--- src/rtl/button_events.sv ---
// Decodes a debounced button level into press/release/click/long/double-click pulses.
// Optional auto-repeat in the long-press state is built only when BUTTON_REPEAT_EN is defined.
module button_events #(
  parameter logic PRESSED_LEVEL = 1'b0,
  parameter int   LONG_DELAY    = 20,
  parameter int   DOUBLE_DELAY  = 18,
  parameter int   REPEAT_DELAY  = 18
) (
  input  logic       clock,
  input  logic       reset,
  input  logic       signal,
  output logic       held,
  output logic       press,
  // "release" is a reserved word in SystemVerilog, so the release pulse carries a suffix.
  output logic       release_event,
  output logic       click,
  output logic       long_press,
  output logic       double_click,
  output logic       repeat_tick,
  output logic [2:0] debug_state
);

  localparam int CW_LD = (LONG_DELAY > DOUBLE_DELAY) ? LONG_DELAY : DOUBLE_DELAY;
  localparam int CW    = (CW_LD > REPEAT_DELAY) ? CW_LD : REPEAT_DELAY;

  localparam logic [CW-1:0] CNT_ONE     = {{(CW-1){1'b0}}, 1'b1};
  localparam logic [CW-1:0] LONG_TERM   = {CW{1'b1}} >> (CW - LONG_DELAY);
  localparam logic [CW-1:0] DOUBLE_TERM = {CW{1'b1}} >> (CW - DOUBLE_DELAY);

  localparam logic [2:0] S_IDLE     = 3'd0;
  localparam logic [2:0] S_PRESSED  = 3'd1;
  localparam logic [2:0] S_LONG     = 3'd2;
  localparam logic [2:0] S_WAIT2    = 3'd3;
  localparam logic [2:0] S_PRESSED2 = 3'd4;

  logic          pressed;
  logic [2:0]    state;
  logic [2:0]    state_nxt;
  logic [CW-1:0] cnt;
  logic [CW-1:0] cnt_nxt;

  logic press_nxt;
  logic release_nxt;
  logic click_nxt;
  logic long_nxt;
  logic double_nxt;

  assign pressed     = (signal == PRESSED_LEVEL);
  assign debug_state = state;

`ifdef BUTTON_REPEAT_EN
  localparam logic [CW-1:0] REPEAT_TERM = {CW{1'b1}} >> (CW - REPEAT_DELAY);
  logic repeat_nxt;
  logic repeat_q;
  assign repeat_tick = repeat_q;
`else
  assign repeat_tick = 1'b0;
`endif

  // Release beats the long terminal and press beats the window terminal,
  // because the level checks come first in each state.
  always_comb begin
    state_nxt   = state;
    cnt_nxt     = cnt;
    press_nxt   = 1'b0;
    release_nxt = 1'b0;
    click_nxt   = 1'b0;
    long_nxt    = 1'b0;
    double_nxt  = 1'b0;
`ifdef BUTTON_REPEAT_EN
    repeat_nxt  = 1'b0;
`endif

    case (state)
      S_IDLE: begin
        cnt_nxt = '0;
        if (pressed) begin
          state_nxt = S_PRESSED;
          press_nxt = 1'b1;
        end
      end

      S_PRESSED: begin
        if (!pressed) begin
          state_nxt   = S_WAIT2;
          release_nxt = 1'b1;
        end else if (cnt == LONG_TERM) begin
          state_nxt = S_LONG;
          long_nxt  = 1'b1;
        end else begin
          cnt_nxt = cnt + CNT_ONE;
        end
      end

      S_LONG: begin
        if (!pressed) begin
          state_nxt   = S_IDLE;
          release_nxt = 1'b1;
        end else begin
`ifdef BUTTON_REPEAT_EN
          if (cnt == REPEAT_TERM) begin
            repeat_nxt = 1'b1;
            cnt_nxt    = '0;
          end else begin
            cnt_nxt = cnt + CNT_ONE;
          end
`else
          cnt_nxt = '0;
`endif
        end
      end

      S_WAIT2: begin
        if (pressed) begin
          state_nxt = S_PRESSED2;
          press_nxt = 1'b1;
        end else if (cnt == DOUBLE_TERM) begin
          state_nxt = S_IDLE;
          click_nxt = 1'b1;
        end else begin
          cnt_nxt = cnt + CNT_ONE;
        end
      end

      S_PRESSED2: begin
        if (!pressed) begin
          state_nxt   = S_IDLE;
          release_nxt = 1'b1;
          double_nxt  = 1'b1;
        end else if (cnt == LONG_TERM) begin
          // The first press has become a lone click; the second one is now a long press.
          state_nxt = S_LONG;
          click_nxt = 1'b1;
          long_nxt  = 1'b1;
        end else begin
          cnt_nxt = cnt + CNT_ONE;
        end
      end

      default: begin
        state_nxt = S_IDLE;
        cnt_nxt   = '0;
      end
    endcase

    if (state_nxt != state) begin
      cnt_nxt = '0;
    end
  end

  always_ff @(posedge clock) begin
    if (reset) begin
      state         <= S_IDLE;
      cnt           <= '0;
      held          <= 1'b0;
      press         <= 1'b0;
      release_event <= 1'b0;
      click         <= 1'b0;
      long_press    <= 1'b0;
      double_click  <= 1'b0;
    end else begin
      state         <= state_nxt;
      cnt           <= cnt_nxt;
      held          <= pressed;
      press         <= press_nxt;
      release_event <= release_nxt;
      click         <= click_nxt;
      long_press    <= long_nxt;
      double_click  <= double_nxt;
    end
  end

`ifdef BUTTON_REPEAT_EN
  always_ff @(posedge clock) begin
    if (reset) begin
      repeat_q <= 1'b0;
    end else begin
      repeat_q <= repeat_nxt;
    end
  end
`endif

endmodule

--- config.mk ---
export PLATFORM = asap7
export DESIGN_NAME = button_events
export DESIGN_NICKNAME = d
export VERILOG_FILES = /design/src/rtl/button_events.sv
export SDC_FILE = /design/constraint.sdc
export NUM_CORES = 1
export LEC_CHECK = 0
export BUFFER_PORTS_ARGS = -buffer_cell BUFx2_ASAP7_75t_R
export CAP_MARGIN = 20
export CORE_MARGIN = 1
export CORE_UTILIZATION = 25
export CORNER = BC
export DETAILED_ROUTE_END_ITERATION = 10
export PLACE_DENSITY_LB_ADDON = 0.15
export SYNTH_ARGS = -nofsm -noshare
export SYNTH_HDL_FRONTEND = slang
export SYNTH_SLANG_ARGS = --single-unit
export TNS_END_PERCENT = 50
--- constraint.sdc ---
# times in ps, capacitances in fF
create_clock -name clock -period 510 [get_ports clock]
set_clock_uncertainty 20 [all_clocks]
set_input_delay 0 -clock clock [delete_from_list [all_inputs] [get_ports clock]]
set_output_delay 0 -clock clock [all_outputs]
set_load 3 [all_outputs]
=== Word level (Yosys, flattened, before mapping) ===
Cells that the tools add are included.

* Divide/modulo/power cells: 0
* Reduce and logical (&&, ||, !) cells: 10
* Add/subtract/negate cells: 1
* Equal/unequal tests: 12
* Order comparisons: 0
* Bitwise logic cells: 5
* Mux-type cells: 21
* $mul: 0
* Shift-type cells: 0

{| class="wikitable"
|+ Operator list
! cell !! number
|-
| $mux 20 || 5
|-
| $pmux 20 s3 || 1
|-
| $mux 3 || 7
|-
| $add 20x1->20 const B || 1
|-
| $eq 20x18->1 const B || 1
|-
| $eq 20x20->1 const B || 1
|-
| $pmux 3 s5 || 1
|-
| $reduce_or 2->1 || 7
|-
| $ne 2x2->1 const B || 5
|-
| $eq 3x2->1 const B || 2
|-
| $mux 1 || 6
|-
| $not 1->1 || 5
|-
| $reduce_and 5->1 || 1
|-
| $eq 3x1->1 const B || 1
|-
| $eq 3x3->1 const B || 1
|-
| $logic_not 3->1 || 1
|-
| $ne 3x3->1 || 1
|-
| $reduce_or 3->1 || 1
|-
| $pmux 1 s2 || 1
|}

* Bits in latches: 0
* Memories kept: 0
* Bits in writable memories: 0
* Input bits: 3
* Output and inout port bits: 10
* ROM bits: 0
* Bits in registers: 29

=== Logic depth before layout (Yosys ltp) ===
Gate-level depths: netlist of the first run.

* Depth in word-level cells: 6
* Mapped depth: 9
* Depth with buffers taken out: 6

=== Worst setup path after synthesis of the first run ===
OpenSTA, ideal clock, no wires.

* Path type: reg2reg
* From: register cnt[5]
* To: register cnt[0]
* Setup time: 10.1 ps
* Slack: 239.3 ps
* Path buffers: 2
* Data required time: 479.9 ps
* Arrival time: 240.6 ps
* Period minus slack after synthesis: 270.7 ps
* Cell stages (with the launch flop): 9
* Cells stage by stage: DFFHQNx1 > OR5x1 > OR2x2 > BUFx6f > OR5x1 > AO32x1 > OA211x2 > BUFx6f > OA211x2

* Word-level cells in the longest chain between the ends: 6
* Elaborated cells on any way between the ends: 13
* Those cells by class: eq/ne (5); mux (6); reduce/logical (2)

{| class="wikitable"
|+ Ends and longest elaborated chain
! item !! RTL line !! text
|-
| from (decl) || 39 || <nowiki>logic [CW-1:0] cnt;</nowiki>
|-
| from (signal assigned) || 163 || <nowiki>cnt <= cnt_nxt;</nowiki>
|-
| $eq 20x20->1 or $eq 20x18->1 (tied branches) || 87, 130, 117 ||
|-
| $mux 3 (on tied branches) || 87, 130, 117 ||
|-
| $mux 3 (on tied branches) || 126, 114, 84 ||
|-
| $pmux 3 s5 || 74 || <nowiki>case (state)</nowiki>
|-
| $ne 3x3->1 || 146 || <nowiki>if (state_nxt != state) begin</nowiki>
|-
| $reduce_or 2->1 (no source line) || n/a ||
|}

Several ways; a longest one is shown, not always the timed one.
A chain may end at the register's enable or synchronous reset.

=== Worst setup path in the final report of the first run ===
* From: register cnt[0]
* To: register cnt[14]

* Word-level cells in the longest chain between the ends: 6
* Elaborated cells on any way between the ends: 19
* Those cells by class: add/sub (1); eq/ne (5); mux (11); reduce/logical (2)

{| class="wikitable"
|+ Ends and longest elaborated chain
! item
|-
| parallel branches: the longest is 6 deep, another holds $add 20x1->20
|}

Several ways; the timed one is not identified. The select of a mux whose other input is x is not followed.

==> results of run 1 <==
report_power, final:
part,switching [mW],internal [mW]
combinational,0.0192,0.0123
sequential,0.00237,0.0868
clock,0.0313,0.0419
total,0.0529,0.141
registers in the layout, indices dropped and copies added, names as in the netlist:
signal	flops
double_click	1
release_event	1
long_press	1
held	1
click	1
cnt	20
press	1
debug_state	3
through the flow:
stage	power (mW)	hold WS, ps
after CTS	0.1958	8.645
after floorplan	0.1220	-22.24
after detailed placement	0.1226	-5.025
final	0.1940	10.10
after global placement	0.1230	-5.165
after global routing	0.2003	9.989
worst max-delay path, stage by stage (launching register included):
cell and delay [ps]:
DFFHQNx1 57, OR5x1 39, OR2x2 30, OA211x2 31, NOR3x1 84, OR2x2 37
AND4x1 22
cells by family (layout without fill, tap and decap cells):
logic type             count (synthesis)  in the layout  share of synthesized area
AO/OA/AOI/OAI                         46             46                     0.2114
other                                  1              1                   0.001756
XOR/XNOR                               2              2                    0.01288
flip-flops                            29             29                     0.3396
buffers and inverters                 30             46                    0.07787
AND/OR/NAND/NOR                       95             95                     0.3566
routing by layer:
metal / share of wire / routed length, um / vias up / GRT usage
M7: 0 / 0 / - / 0
M6: 0 / 0 / 0 / 0
M5: 0.024 / 12 / 0 / 0.01403
M4: 0.050 / 25 / 14 / 0.01493
M3: 0.47 / 236 / 66 / 0.08139
M2: 0.45 / 222 / 965 / 0.09938
M1: - / - / 762 / -
cells in the final DEF (no fill, tap or decap), drive strengths merged:
cell,Yosys,layout
NAND2,5,5
XOR2,2,2
AND4,19,19
OA21,3,3
BUF,14,30
AND3,10,10
TIELO,1,1
AO221,1,1
AO21,7,7
INV,16,16
NOR2,8,8
DFFHQN,29,29
OR5,6,6
OAI21,15,15
AO31,1,1
NOR3,1,1
OR3,16,16
AOI21,4,4
OA211,12,12
AO32,3,3
OR2,18,18
AND2,9,9
OR4,3,3
final timing paths:
kind / slack [ps] / cells past startpoint / end
setup reg to reg: 174 / 6 / cnt[14]
hold / removal: 10 / 7 / held
hold reg to reg: 29 / 2 / cnt[7]
setup / recovery: 174 / 6 / cnt[14]
final cells by class:
cell class | count | area (sq um) | share of cell area
sequential | 29 | 8.456 | 0.2991
timing repair buffer | 22 | 1.604 | 0.05673
tap | 72 | 2.100 | 0.07427
clock buffer | 8 | 0.9040 | 0.03198
multi-input combinational | 143 | 14.46 | 0.5116
tie | 1 | 0.04374 | 0.001547
inverter | 16 | 0.6998 | 0.02476
repair_timing:
| action | 4_1_cts | 5_1_grt |
|---|---|---|
| hold endpoints to repair | 14 | 0 |
| resized for setup | 0 | 0 |
| hold buffers | 11 | 0 |
==> results by group, run 1 <==
Logic synthesis
  – Asr flop ratio synth: 0
  – Mapped Area: 24.90 sq um
  – Yosys top cell area share: 0.3396
  – Syn Area/Cell: 0.1227 sq um
  – Yosys top cell by area: DFFHQNx1
  – Top-count cell post-synth: DFFHQNx1
  – Cell variety after synth: 24
  – Syn Nets: 206
  – Synth area leaders: DFFHQNx1 (34%), AND4x1 (7.8%), OAI21x1 (7.0%)
  – Yosys reg bits: 29
  – Cells after Synth: 203
  – Most instantiated cells after synthesis: DFFHQNx1 (29), AND4x1 (19), OR2x2 (18)
  – Top FF cell, synth: DFFHQNx1
  – Sequential fraction of the synthesis area: 0.3396
  – Synthesis warning total: 1

Route
  – Routed WL: 497 um
  – Post-route ant nets: 0
  – Pre-antenna DRT Iters: 3
  – Vias per cell: 6.210
  – Post-route DRC: 0
  – DR vias: 1,807
  – DR WL/cell: 1.708 um
  – DRT iter0 DRCs: 23

CTS
  – CTS root buf: BUFx2
  – Worst-path clk slew: 20 ps
  – CTS Sinks: 29
  – Max clock buf depth: 2
  – CTS Buf Count: 5
  – CTS tree: built
  – # H-tree levels: 2
  – # Post-CTS Setup Buffers: 0
  – Clock Latency Late Sink: 37 ps

Global routing
  – Vias in the first global route: 1,690
  – Total GRT Usage: 0.04298
  – GR Overflow Total: 0
  – Pin count of the biggest net entering global routing: 31
  – Global-route wire length before repair: 808 um

Floorplan
  – Die height: 11.98 um
  – Num rows: 36
  – Die width: 11.98 um
  – Initial core utilization: 0.2579
  – Die Area: 143.5 sq um
  – Core ar.: 96.58 sq um
  – Top Ports: 13

Placed design
  – Detailed Place HPWL: 340.3 um
  – Pre-CTS WS: 172.5 ps
  – Placed Cells: 272
  – Post-DP Area: 26.56 sq um
  – I/O Buffers: 11
  – Routability congestion estimate: 0.5105

Setup path
  – Reg2reg start: cnt[0]
  – Critical path endpoint category: flop
  – Max FO, Critical Path: 30
  – Crit path launch: cnt[0]
  – Worst Path Arrival: 345 ps
  – Critical setup path kind: flop to flop
  – Req. time, crit path: 518 ps
  – Setup crit start kind: flop

Worst hold path
  – Tightest Hold Check Type: input port to flop
  – Min-Delay Startpoint: reset

Power and ir drop
  – Max VDD drop: 1791 uV
  – PwrDens: 6864 mW/mm^2
  – Leak: 16.93 nW

Timing
  – Fmax: 2.976 GHz
  – Setup TNS: 0 ps
  – Slew headroom: 0.3850
  – Final Hold Fails: 0
  – # setup viols final: 0
  – Worst slew pin tran: 196.8 ps
  – Unrepaired setup endpoints after global routing: no
  – Final max-slew violation count: 0
  – Tmin final: 336.0 ps
  – Setup ws final: 174.0 ps
  – Final period utilization: 0.6589

Layout
  – Share of the core filled with cells: 0.2927
  – Nets@finish: 221
  – Finished Layout Cells: 291
  – Share of layout cells above drive strength 1: 0.3425
  – Finished Cell Area: 28.27 sq um
  – Fill cells: 478
  – Synth-to-Final Area Change: 13.52%
  – Antenna diodes: 0

Job
  – Max_cap viols: 0

Outcome
  – Status: finished, final reports clean
Power figures use the tool's default switching activity.
==> inputs of run 2 (changes only) <==
--- a/config.mk
+++ b/config.mk
@@ -5,6 +5,7 @@
 export SDC_FILE = /design/constraint.sdc
 export NUM_CORES = 1
 export LEC_CHECK = 0
+export ABC_AREA = 1
 export BUFFER_PORTS_ARGS = -buffer_cell BUFx2_ASAP7_75t_R
 export CAP_MARGIN = 20
 export CORE_MARGIN = 1
==> constraint.sdc (replaced) <==
# times in ps, capacitances in fF
create_clock -name clock -period 320 [get_ports clock]
set_clock_uncertainty 20 [all_clocks]
set_input_delay 0 -clock clock [delete_from_list [all_inputs] [get_ports clock]]
set_output_delay 0 -clock clock [all_outputs]
set_load 3 [all_outputs]
==> run 2 against run 1 <==
  * Via count grew 16%
  * Sequential cell count is the same
  * Largest cell class unchanged
  * Sequential share of layout area shrank 8.1 points
  * Count of clock-buffer cells in the layout is the same
  * Die area grew 32%
  * Critical endpoint is now cnt[12]
  * Register-to-register slack lost 140 ps
  * Area after synthesis grew 39%
  * Critical path type unchanged
==> results by group, run 2 <==
Placed design
  – I/O Buffers: 11 (unchanged)
  – Placed Cells: 375 (+38%)
  – Post-DP Area: 36.90 sq um (+39%)
  – Pre-CTS WS: 32.48 ps (-140.0 ps)
  – Routability congestion estimate: 0.5120 (+0.29%)
  – Detailed Place HPWL: 411.4 um (+21%)

CTS
  – CTS Buf Count: 5 (unchanged)
  – Worst-path clk slew: 15 ps (-5 ps)
  – # H-tree levels: 2 (unchanged)
  – Max clock buf depth: 2 (unchanged)
  – CTS root buf: BUFx4
  – CTS tree: built
  – CTS Sinks: 29 (unchanged)
  – Clock Latency Late Sink: 41 ps (+4 ps)

Route
  – Wl on M2: 243 um (+9.5%)
  – Post-route ant nets: 0 (unchanged)
  – WL M3: 287 um (+22%)
  – Routed WL: 567 um (+14%)
  – Pre-antenna DRT Iters: 3 (unchanged)
  – DR WL/cell: 1.435 um (-16%)
  – M4 WL post-DR: 18 um (-28%)
  – DRT iter0 DRCs: 25 (+8.7%)
  – DR vias: 2,090 (+16%)
  – Post-route DRC: 0 (unchanged)
  – Vias per cell: 5.291 (-15%)

Setup path
  – CP top delay family: simple AND/OR/NAND/NOR gates
  – Req. time, crit path: 331 ps (-188 ps)
  – Max FO, Critical Path: 17 (-43%)
  – Worst Path Arrival: 297 ps (-48 ps)
  – Max incr delay on CP: 53 ps (-31 ps)
  – WP buf/inv: 1 (+1)
  – R2r endpoint: cnt[12]
  – Critical path, cell by cell: NOR2x2 > NAND2x2 > NOR2x2 > NAND2x2 > NOR2x2 > AND2x4 > INVx4 > NAND2x2 > NOR2x1 > NOR2x1 > NOR2x1
  – Critical path endpoint category: flop
  – Worst R2R Setup Slack: 34 ps (-140 ps)
  – Critical setup path kind: flop to flop
  – Worst path slowest cell: DFFHQNx1
  – Worst Reg-to-Reg Cells: 11 (+5)
  – Reg2reg start: cnt[0]
  – Setup crit start kind: flop

Worst hold path
  – Hold path depth: 6 (-1)
  – Min-Delay Startpoint: signal
  – WHS Endpoint: double_click
  – Tightest Hold Check Type: input port to flop

Floorplan
  – Die Area: 189.5 sq um (+32%)
  – Num rows: 43 (+19%)
  – Die height: 13.77 um (+15%)
  – Top Ports: 13 (unchanged)
  – Die width: 13.77 um (+15%)
  – Initial core utilization: 0.2544 (-0.003432)
  – Core ar.: 136.0 sq um (+41%)

Timing
  – Final max-slew violation count: 0 (unchanged)
  – Tmin final: 286.4 ps (-49.64 ps)
  – Setup TNS: 0 ps (unchanged)
  – Setup ws final: 33.61 ps (-140.4 ps)
  – # setup viols final: 0 (unchanged)
  – Worst slew pin tran: 112.9 ps (-83.92 ps)
  – Unrepaired setup endpoints after global routing: no
  – Worst hold slack: 11.59 ps (+1.488 ps)
  – Final Hold Fails: 0 (unchanged)
  – Slew headroom: 0.6473 (+0.2622)
  – Final period utilization: 0.8950 (+0.2361)
  – Fmax: 3.492 GHz (+17%)

Layout
  – Antenna diodes: 0 (unchanged)
  – Multi-input logic area: 23.23 sq um (+61%)
  – Share of layout cells above drive strength 1: 0.3366 (-0.005896)
  – Largest Register: cnt
  – Finished Layout Cells: 395 (+36%)
  – Share of the core filled with cells: 0.2854 (-0.007330)
  – Synth-to-Final Area Change: 12.17%
  – Finished Cell Area: 38.83 sq um (+37%)
  – Nets@finish: 311 (+41%)
  – Fill cells: 684 (+43%)
  – Storage cell area: 8.456 sq um (unchanged)
  – Max FFs per register: 20 (unchanged)
  – Most common cell after layout, fill and taps aside: NOR2x1
  – Most frequent cells in the layout: NOR2x1 (73), NOR2x2 (38), DFFHQNx1 (29)

Job
  – Max_cap viols: 0 (unchanged)

Logic synthesis
  – Cells after Synth: 288 (+42%)
  – Yosys top cell area share: 0.2443 (-0.09527)
  – Yosys reg bits: 29 (unchanged)
  – Cell variety after synth: 29 (+21%)
  – Top-count cell post-synth: NOR2x1
  – Mapped Area: 34.61 sq um (+39%)
  – Top FF cell, synth: DFFHQNx1
  – Synth area leaders: DFFHQNx1 (24%), NOR2x1 (18%), NOR2x2 (16%)
  – Yosys top cell by area: DFFHQNx1
  – Most instantiated cells after synthesis: NOR2x1 (73), NOR2x2 (38), DFFHQNx1 (29)
  – Sequential fraction of the synthesis area: 0.2443 (-0.09527)
  – Asr flop ratio synth: 0 (unchanged)
  – Syn Area/Cell: 0.1202 sq um (-2.0%)
  – Syn Nets: 291 (+41%)
  – Synthesis warning total: 1 (unchanged)

Outcome
  – Status: finished, final reports clean

Global routing
  – Global-route wire length before repair: 959 um (+19%)
  – GR Overflow Total: 0 (unchanged)
  – Total GRT Usage: 0.03962 (-0.003360)
  – Vias in the first global route: 2,059 (+22%)
  – Pin count of the biggest net entering global routing: 21 (-32%)

Power and ir drop
  – Tot Pwr: 0.3472 mW (+79%)
  – PwrDens: 8943 mW/mm^2 (+30%)
  – Leak: 22.24 nW (+31%)
  – Max VDD drop: 2050 uV (+14%)
==> run 2: where the power goes <==
part / internal, mW / leakage (nW) / switching, mW
sequential: 0.139 / 4.77 / 0.00363
combinational: 0.0182 / 16.6 / 0.0508
clock: 0.0832 / 0.881 / 0.0521
==> run 2: final cells by class <==
type,count,area share
Multi-Input combinational cell,214,0.5982
Tie cell,1,0.001127
Sequential cell,29,0.2178
Inverter,31,0.03830
Timing Repair Buffer,26,0.05295
Tap cell,86,0.06459
Clock buffer,8,0.02704
==> run 2: routing by layer <==
metal	global-route usage	vias up	part of all wire
M1	-	920	-
M2	0.08592	1110	0.43
M3	0.07975	42	0.51
M4	0.01139	18	0.032
M5	0.01600	0	0.030
M6	0	0	0
M7	0	-	0
==> run 2: worst max-delay path by stage <==
stage | from | to | slack [ps] | depth (start not counted)
after global placement | debug_state[0] | cnt[19] | 32 | 9
after global routing | cnt[0] | cnt[14] | 21 | 11
after detailed placement | debug_state[0] | cnt[19] | 32 | 9
after floorplan | cnt[0] | cnt[0] | 61 | 12
final | cnt[0] | cnt[12] | 34 | 11
after CTS | cnt[0] | cnt[7] | 34 | 11
==> run 2: logic make-up (layout without fill, tap and decap cells) <==
kind of cell / Yosys count / after routing / share of synthesized area
AOI/OAI and AO/OA: 36 / 36 / 0.1163
xor gates and xnor gates: 5 / 5 / 0.02317
buffers and inverters: 44 / 65 / 0.08340
DFF: 29 / 29 / 0.2443
other: 1 / 1 / 0.001264
and+or+nand+nor: 173 / 173 / 0.5316
==> run 2: timing repair <==
| action | in CTS | in global routing |
|---|---|---|
| hold buffers | 12 | 0 |
| hold endpoints to repair | 9 | 0 |
| gates resized for setup | 0 | 0 |
| setup endpoints to repair | 0 | 0 |
| setup buffers | 0 | 0 |
==> run 2: worst reg2reg max path, delay by kind of cell (launching register included) <==
kind | cells | stage delay (ps)
and+or+nand+nor | 10 | 195
DFF | 1 | 53
buffers and inverters | 1 | 8
==> inputs of run 3 (changes only) <==
==> constraint.sdc (replaced) <==
# times in ps, capacitances in fF
create_clock -name clock -period 320 [get_ports clock]
set_clock_uncertainty 20 [all_clocks]
set_input_delay 32 -clock clock [delete_from_list [all_inputs] [get_ports clock]]
set_output_delay 32 -clock clock [all_outputs]
set_load 3 [all_outputs]
==> run 3 against run 2 <==
  * Worst setup slack improved by 0.80 ps
  * First-iteration DRC count increased by 20%
  * Critical endpoint is now cnt[11]
  * Clock power is 26% lower
  * Final area is 2.2% lower
  * Highest routed layer unchanged
  * Non-clock buffer count shrank 7
  * Combinational power down 3.2%
  * Count of clock-buffer cells in the layout fell by 1
  * Via count down 2.2%
==> results by group, run 3 (synthesis gave the netlist of run 2 again) <==
Setup path
  – Setup crit start kind: flop
  – Critical path endpoint category: flop
  – Critical path, cell by cell: NOR2x2 > NAND2x2 > NOR2x2 > NAND2x2 > NOR2x2 > AND2x4 > INVx4 > NAND2x2 > NOR2x1 > NOR2x1 > NOR2x1
  – Worst Path Arrival: 297 ps (about the same)
  – Reg2reg start: cnt[0]
  – Max FO, Critical Path: 17 (unchanged)
  – Req. time, crit path: 331 ps (about the same)
  – Crit path launch: cnt[0]
  – Max incr delay on CP: 53 ps (about the same)
  – Critical setup path kind: flop to flop
  – Worst path slowest cell: DFFHQNx1

Layout
  – Most common cell after layout, fill and taps aside: NOR2x1
  – Synth-to-Final Area Change: 9.730%
  – Most frequent cells in the layout: NOR2x1 (73), NOR2x2 (38), DFFHQNx1 (29)
  – Share of layout cells above drive strength 1: 0.3189 (-0.01763)
  – Largest Register: cnt
  – Antenna diodes: 0 (unchanged)
  – Nets@finish: 304 (-2.3%)
  – Max FFs per register: 20 (unchanged)

Timing
  – Final max-slew violation count: 0 (unchanged)
  – Worst slew pin tran: 113.4 ps (+0.5205 ps)
  – Slew headroom: 0.6457 (-0.001627)
  – # setup viols final: 0 (unchanged)
  – Setup TNS: 0 ps (unchanged)
  – Final Hold Fails: 0 (unchanged)
  – Fmax: 3.501 GHz (+0.28%)
  – Unrepaired setup endpoints after global routing: no
  – Tmin final: 285.6 ps (-0.7969 ps)
  – Final period utilization: 0.8925 (-0.002490)
  – Setup ws final: 34.41 ps (+0.7969 ps)

CTS
  – CTS tree: built
  – Worst-path clk slew: 15 ps (about the same)
  – Number of gates resized after cts: 0 (unchanged)
  – # H-tree levels: 2 (unchanged)
  – Clock Latency Late Sink: 42 ps (about the same)
  – CTS Buf Count: 5 (unchanged)
  – Max clock buf depth: 2 (unchanged)
  – CTS root buf: BUFx4
  – CTS Sinks: 29 (unchanged)

Job
  – Max_cap viols: 0 (unchanged)

Floorplan
  – Die width: 13.77 um (unchanged)
  – Die Area: 189.5 sq um (unchanged)
  – Initial core utilization: 0.2544 (unchanged)
  – Top Ports: 13 (unchanged)
  – Core ar.: 136.0 sq um (unchanged)
  – Num rows: 43 (unchanged)
  – Die height: 13.77 um (unchanged)

Placed design
  – Pre-CTS WS: 30.49 ps (-1.995 ps)
  – Detailed Place HPWL: 427.6 um (+3.9%)
  – I/O Buffers: 11 (unchanged)
  – Routability congestion estimate: 0.5084 (-0.70%)

Power and ir drop
  – PwrDens: 8143 mW/mm^2 (-8.9%)
  – Clock power frac: 0.322 (-0.068)
  – Internal power: 0.2048 mW (-15%)
  – Sw Ratio: 0.3376 (+0.03077)
  – Max VDD drop: 1650 uV (-20%)
  – Leak: 21.57 nW (-3.0%)
  – Psw: 0.1044 mW (-2.0%)
  – Comb pwr share: 0.216 (+0.017)
  – Flop pwr share: 0.462 (+0.050)

Global routing
  – Pin count of the biggest net entering global routing: 21 (unchanged)
  – Total GRT Usage: 0.04181 (+0.002185)
  – Vias in the first global route: 2,002 (-2.8%)
  – GR Overflow Total: 0 (unchanged)
  – Global-route wire length before repair: 988 um (+3.0%)

Route
  – M4 WL post-DR: 20 um (+11%)
  – Wl on M2: 265 um (+9.1%)
  – Routed WL: 581 um (+2.5%)
  – DR vias: 2,044 (-2.2%)
  – WL M3: 276 um (-3.8%)
  – DRT iter0 DRCs: 30 (+20%)
  – Post-route DRC: 0 (unchanged)
  – Post-route ant nets: 0 (unchanged)
  – DR WL/cell: 1.501 um (+4.6%)
  – Pre-antenna DRT Iters: 3 (unchanged)
  – Vias per cell: 5.282 (-0.18%)

Worst hold path
  – Min-Delay Startpoint: signal
  – Tightest Hold Check Type: input port to flop

Outcome
  – Status: finished, final reports clean
[run 3: changes by cell type in the layout (fill, tap and decap cells not counted), sizes merged]
cell | before | now
BUF | 34 | 26
[run 3: timing repair]
| action | CTS | global route |
|---|---|---|
| hold buffers | 4 | 0 |
| setup buffers | 0 | 0 |
| endpoints found under the hold margin | 6 | 0 |
[run 3: per-layer routing]
layer / GRT usage / share of wire
M2: 0.09450 / 0.46
M3: 0.07751 / 0.48
M4: 0.01698 / 0.034
M5: 0.01621 / 0.031
M6: 0 / 0
M7: 0 / 0
[run 3: cell type report]
class | count | area (sq um)
Timing Repair Buffer | 19 | 1.560
Sequential cell | 29 | 8.456
Inverter | 31 | 1.487
Clock buffer | 7 | 0.6998
Tap cell | 86 | 2.508
Multi-Input combinational cell | 214 | 23.23
Fill cell | 659 | 98.07
Tie cell | 1 | 0.04374
[run 3: worst max-delay path: cells and delay by family (launching register included)]
family	cells	cell delay, ps
and+or+nand+nor	10	183
DFF	1	53
buffers and inverters	1	7
[run 3: power by group through the flow]
stage | sequential, mW | combinational, mW | clock (mW)
floorplan | 0.145 | 0.0673 | 0
global placement | 0.148 | 0.0672 | 0
detailed placement | 0.148 | 0.0673 | 0
CTS | 0.143 | 0.0685 | 0.104
global route | 0.143 | 0.0708 | 0.108
finish | 0.143 | 0.0668 | 0.0995
[run 3: path summary, 6_finish.rpt]
kind	to	slack [ps]	cells past startpoint
setup / recovery	cnt[11]	34	11
hold / removal	release_event	5	3
setup reg to reg	cnt[11]	34	11
hold reg to reg	cnt[15]	38	3
[run 3: through the flow]
stage	util	cells	cell area [sq um]	power (mW)	hold WS (ps)
after floorplan	-	288	34.61	0.2122	25.47
after global placement	0.2719	376	36.99	0.2149	28.53
after detailed placement	0.2719	376	36.99	0.2149	28.66
after CTS	0.2792	387	37.98	0.3154	3.204
after global routing	0.2792	387	37.98	0.3221	3.559
final	0.2792	387	37.98	0.3093	4.807
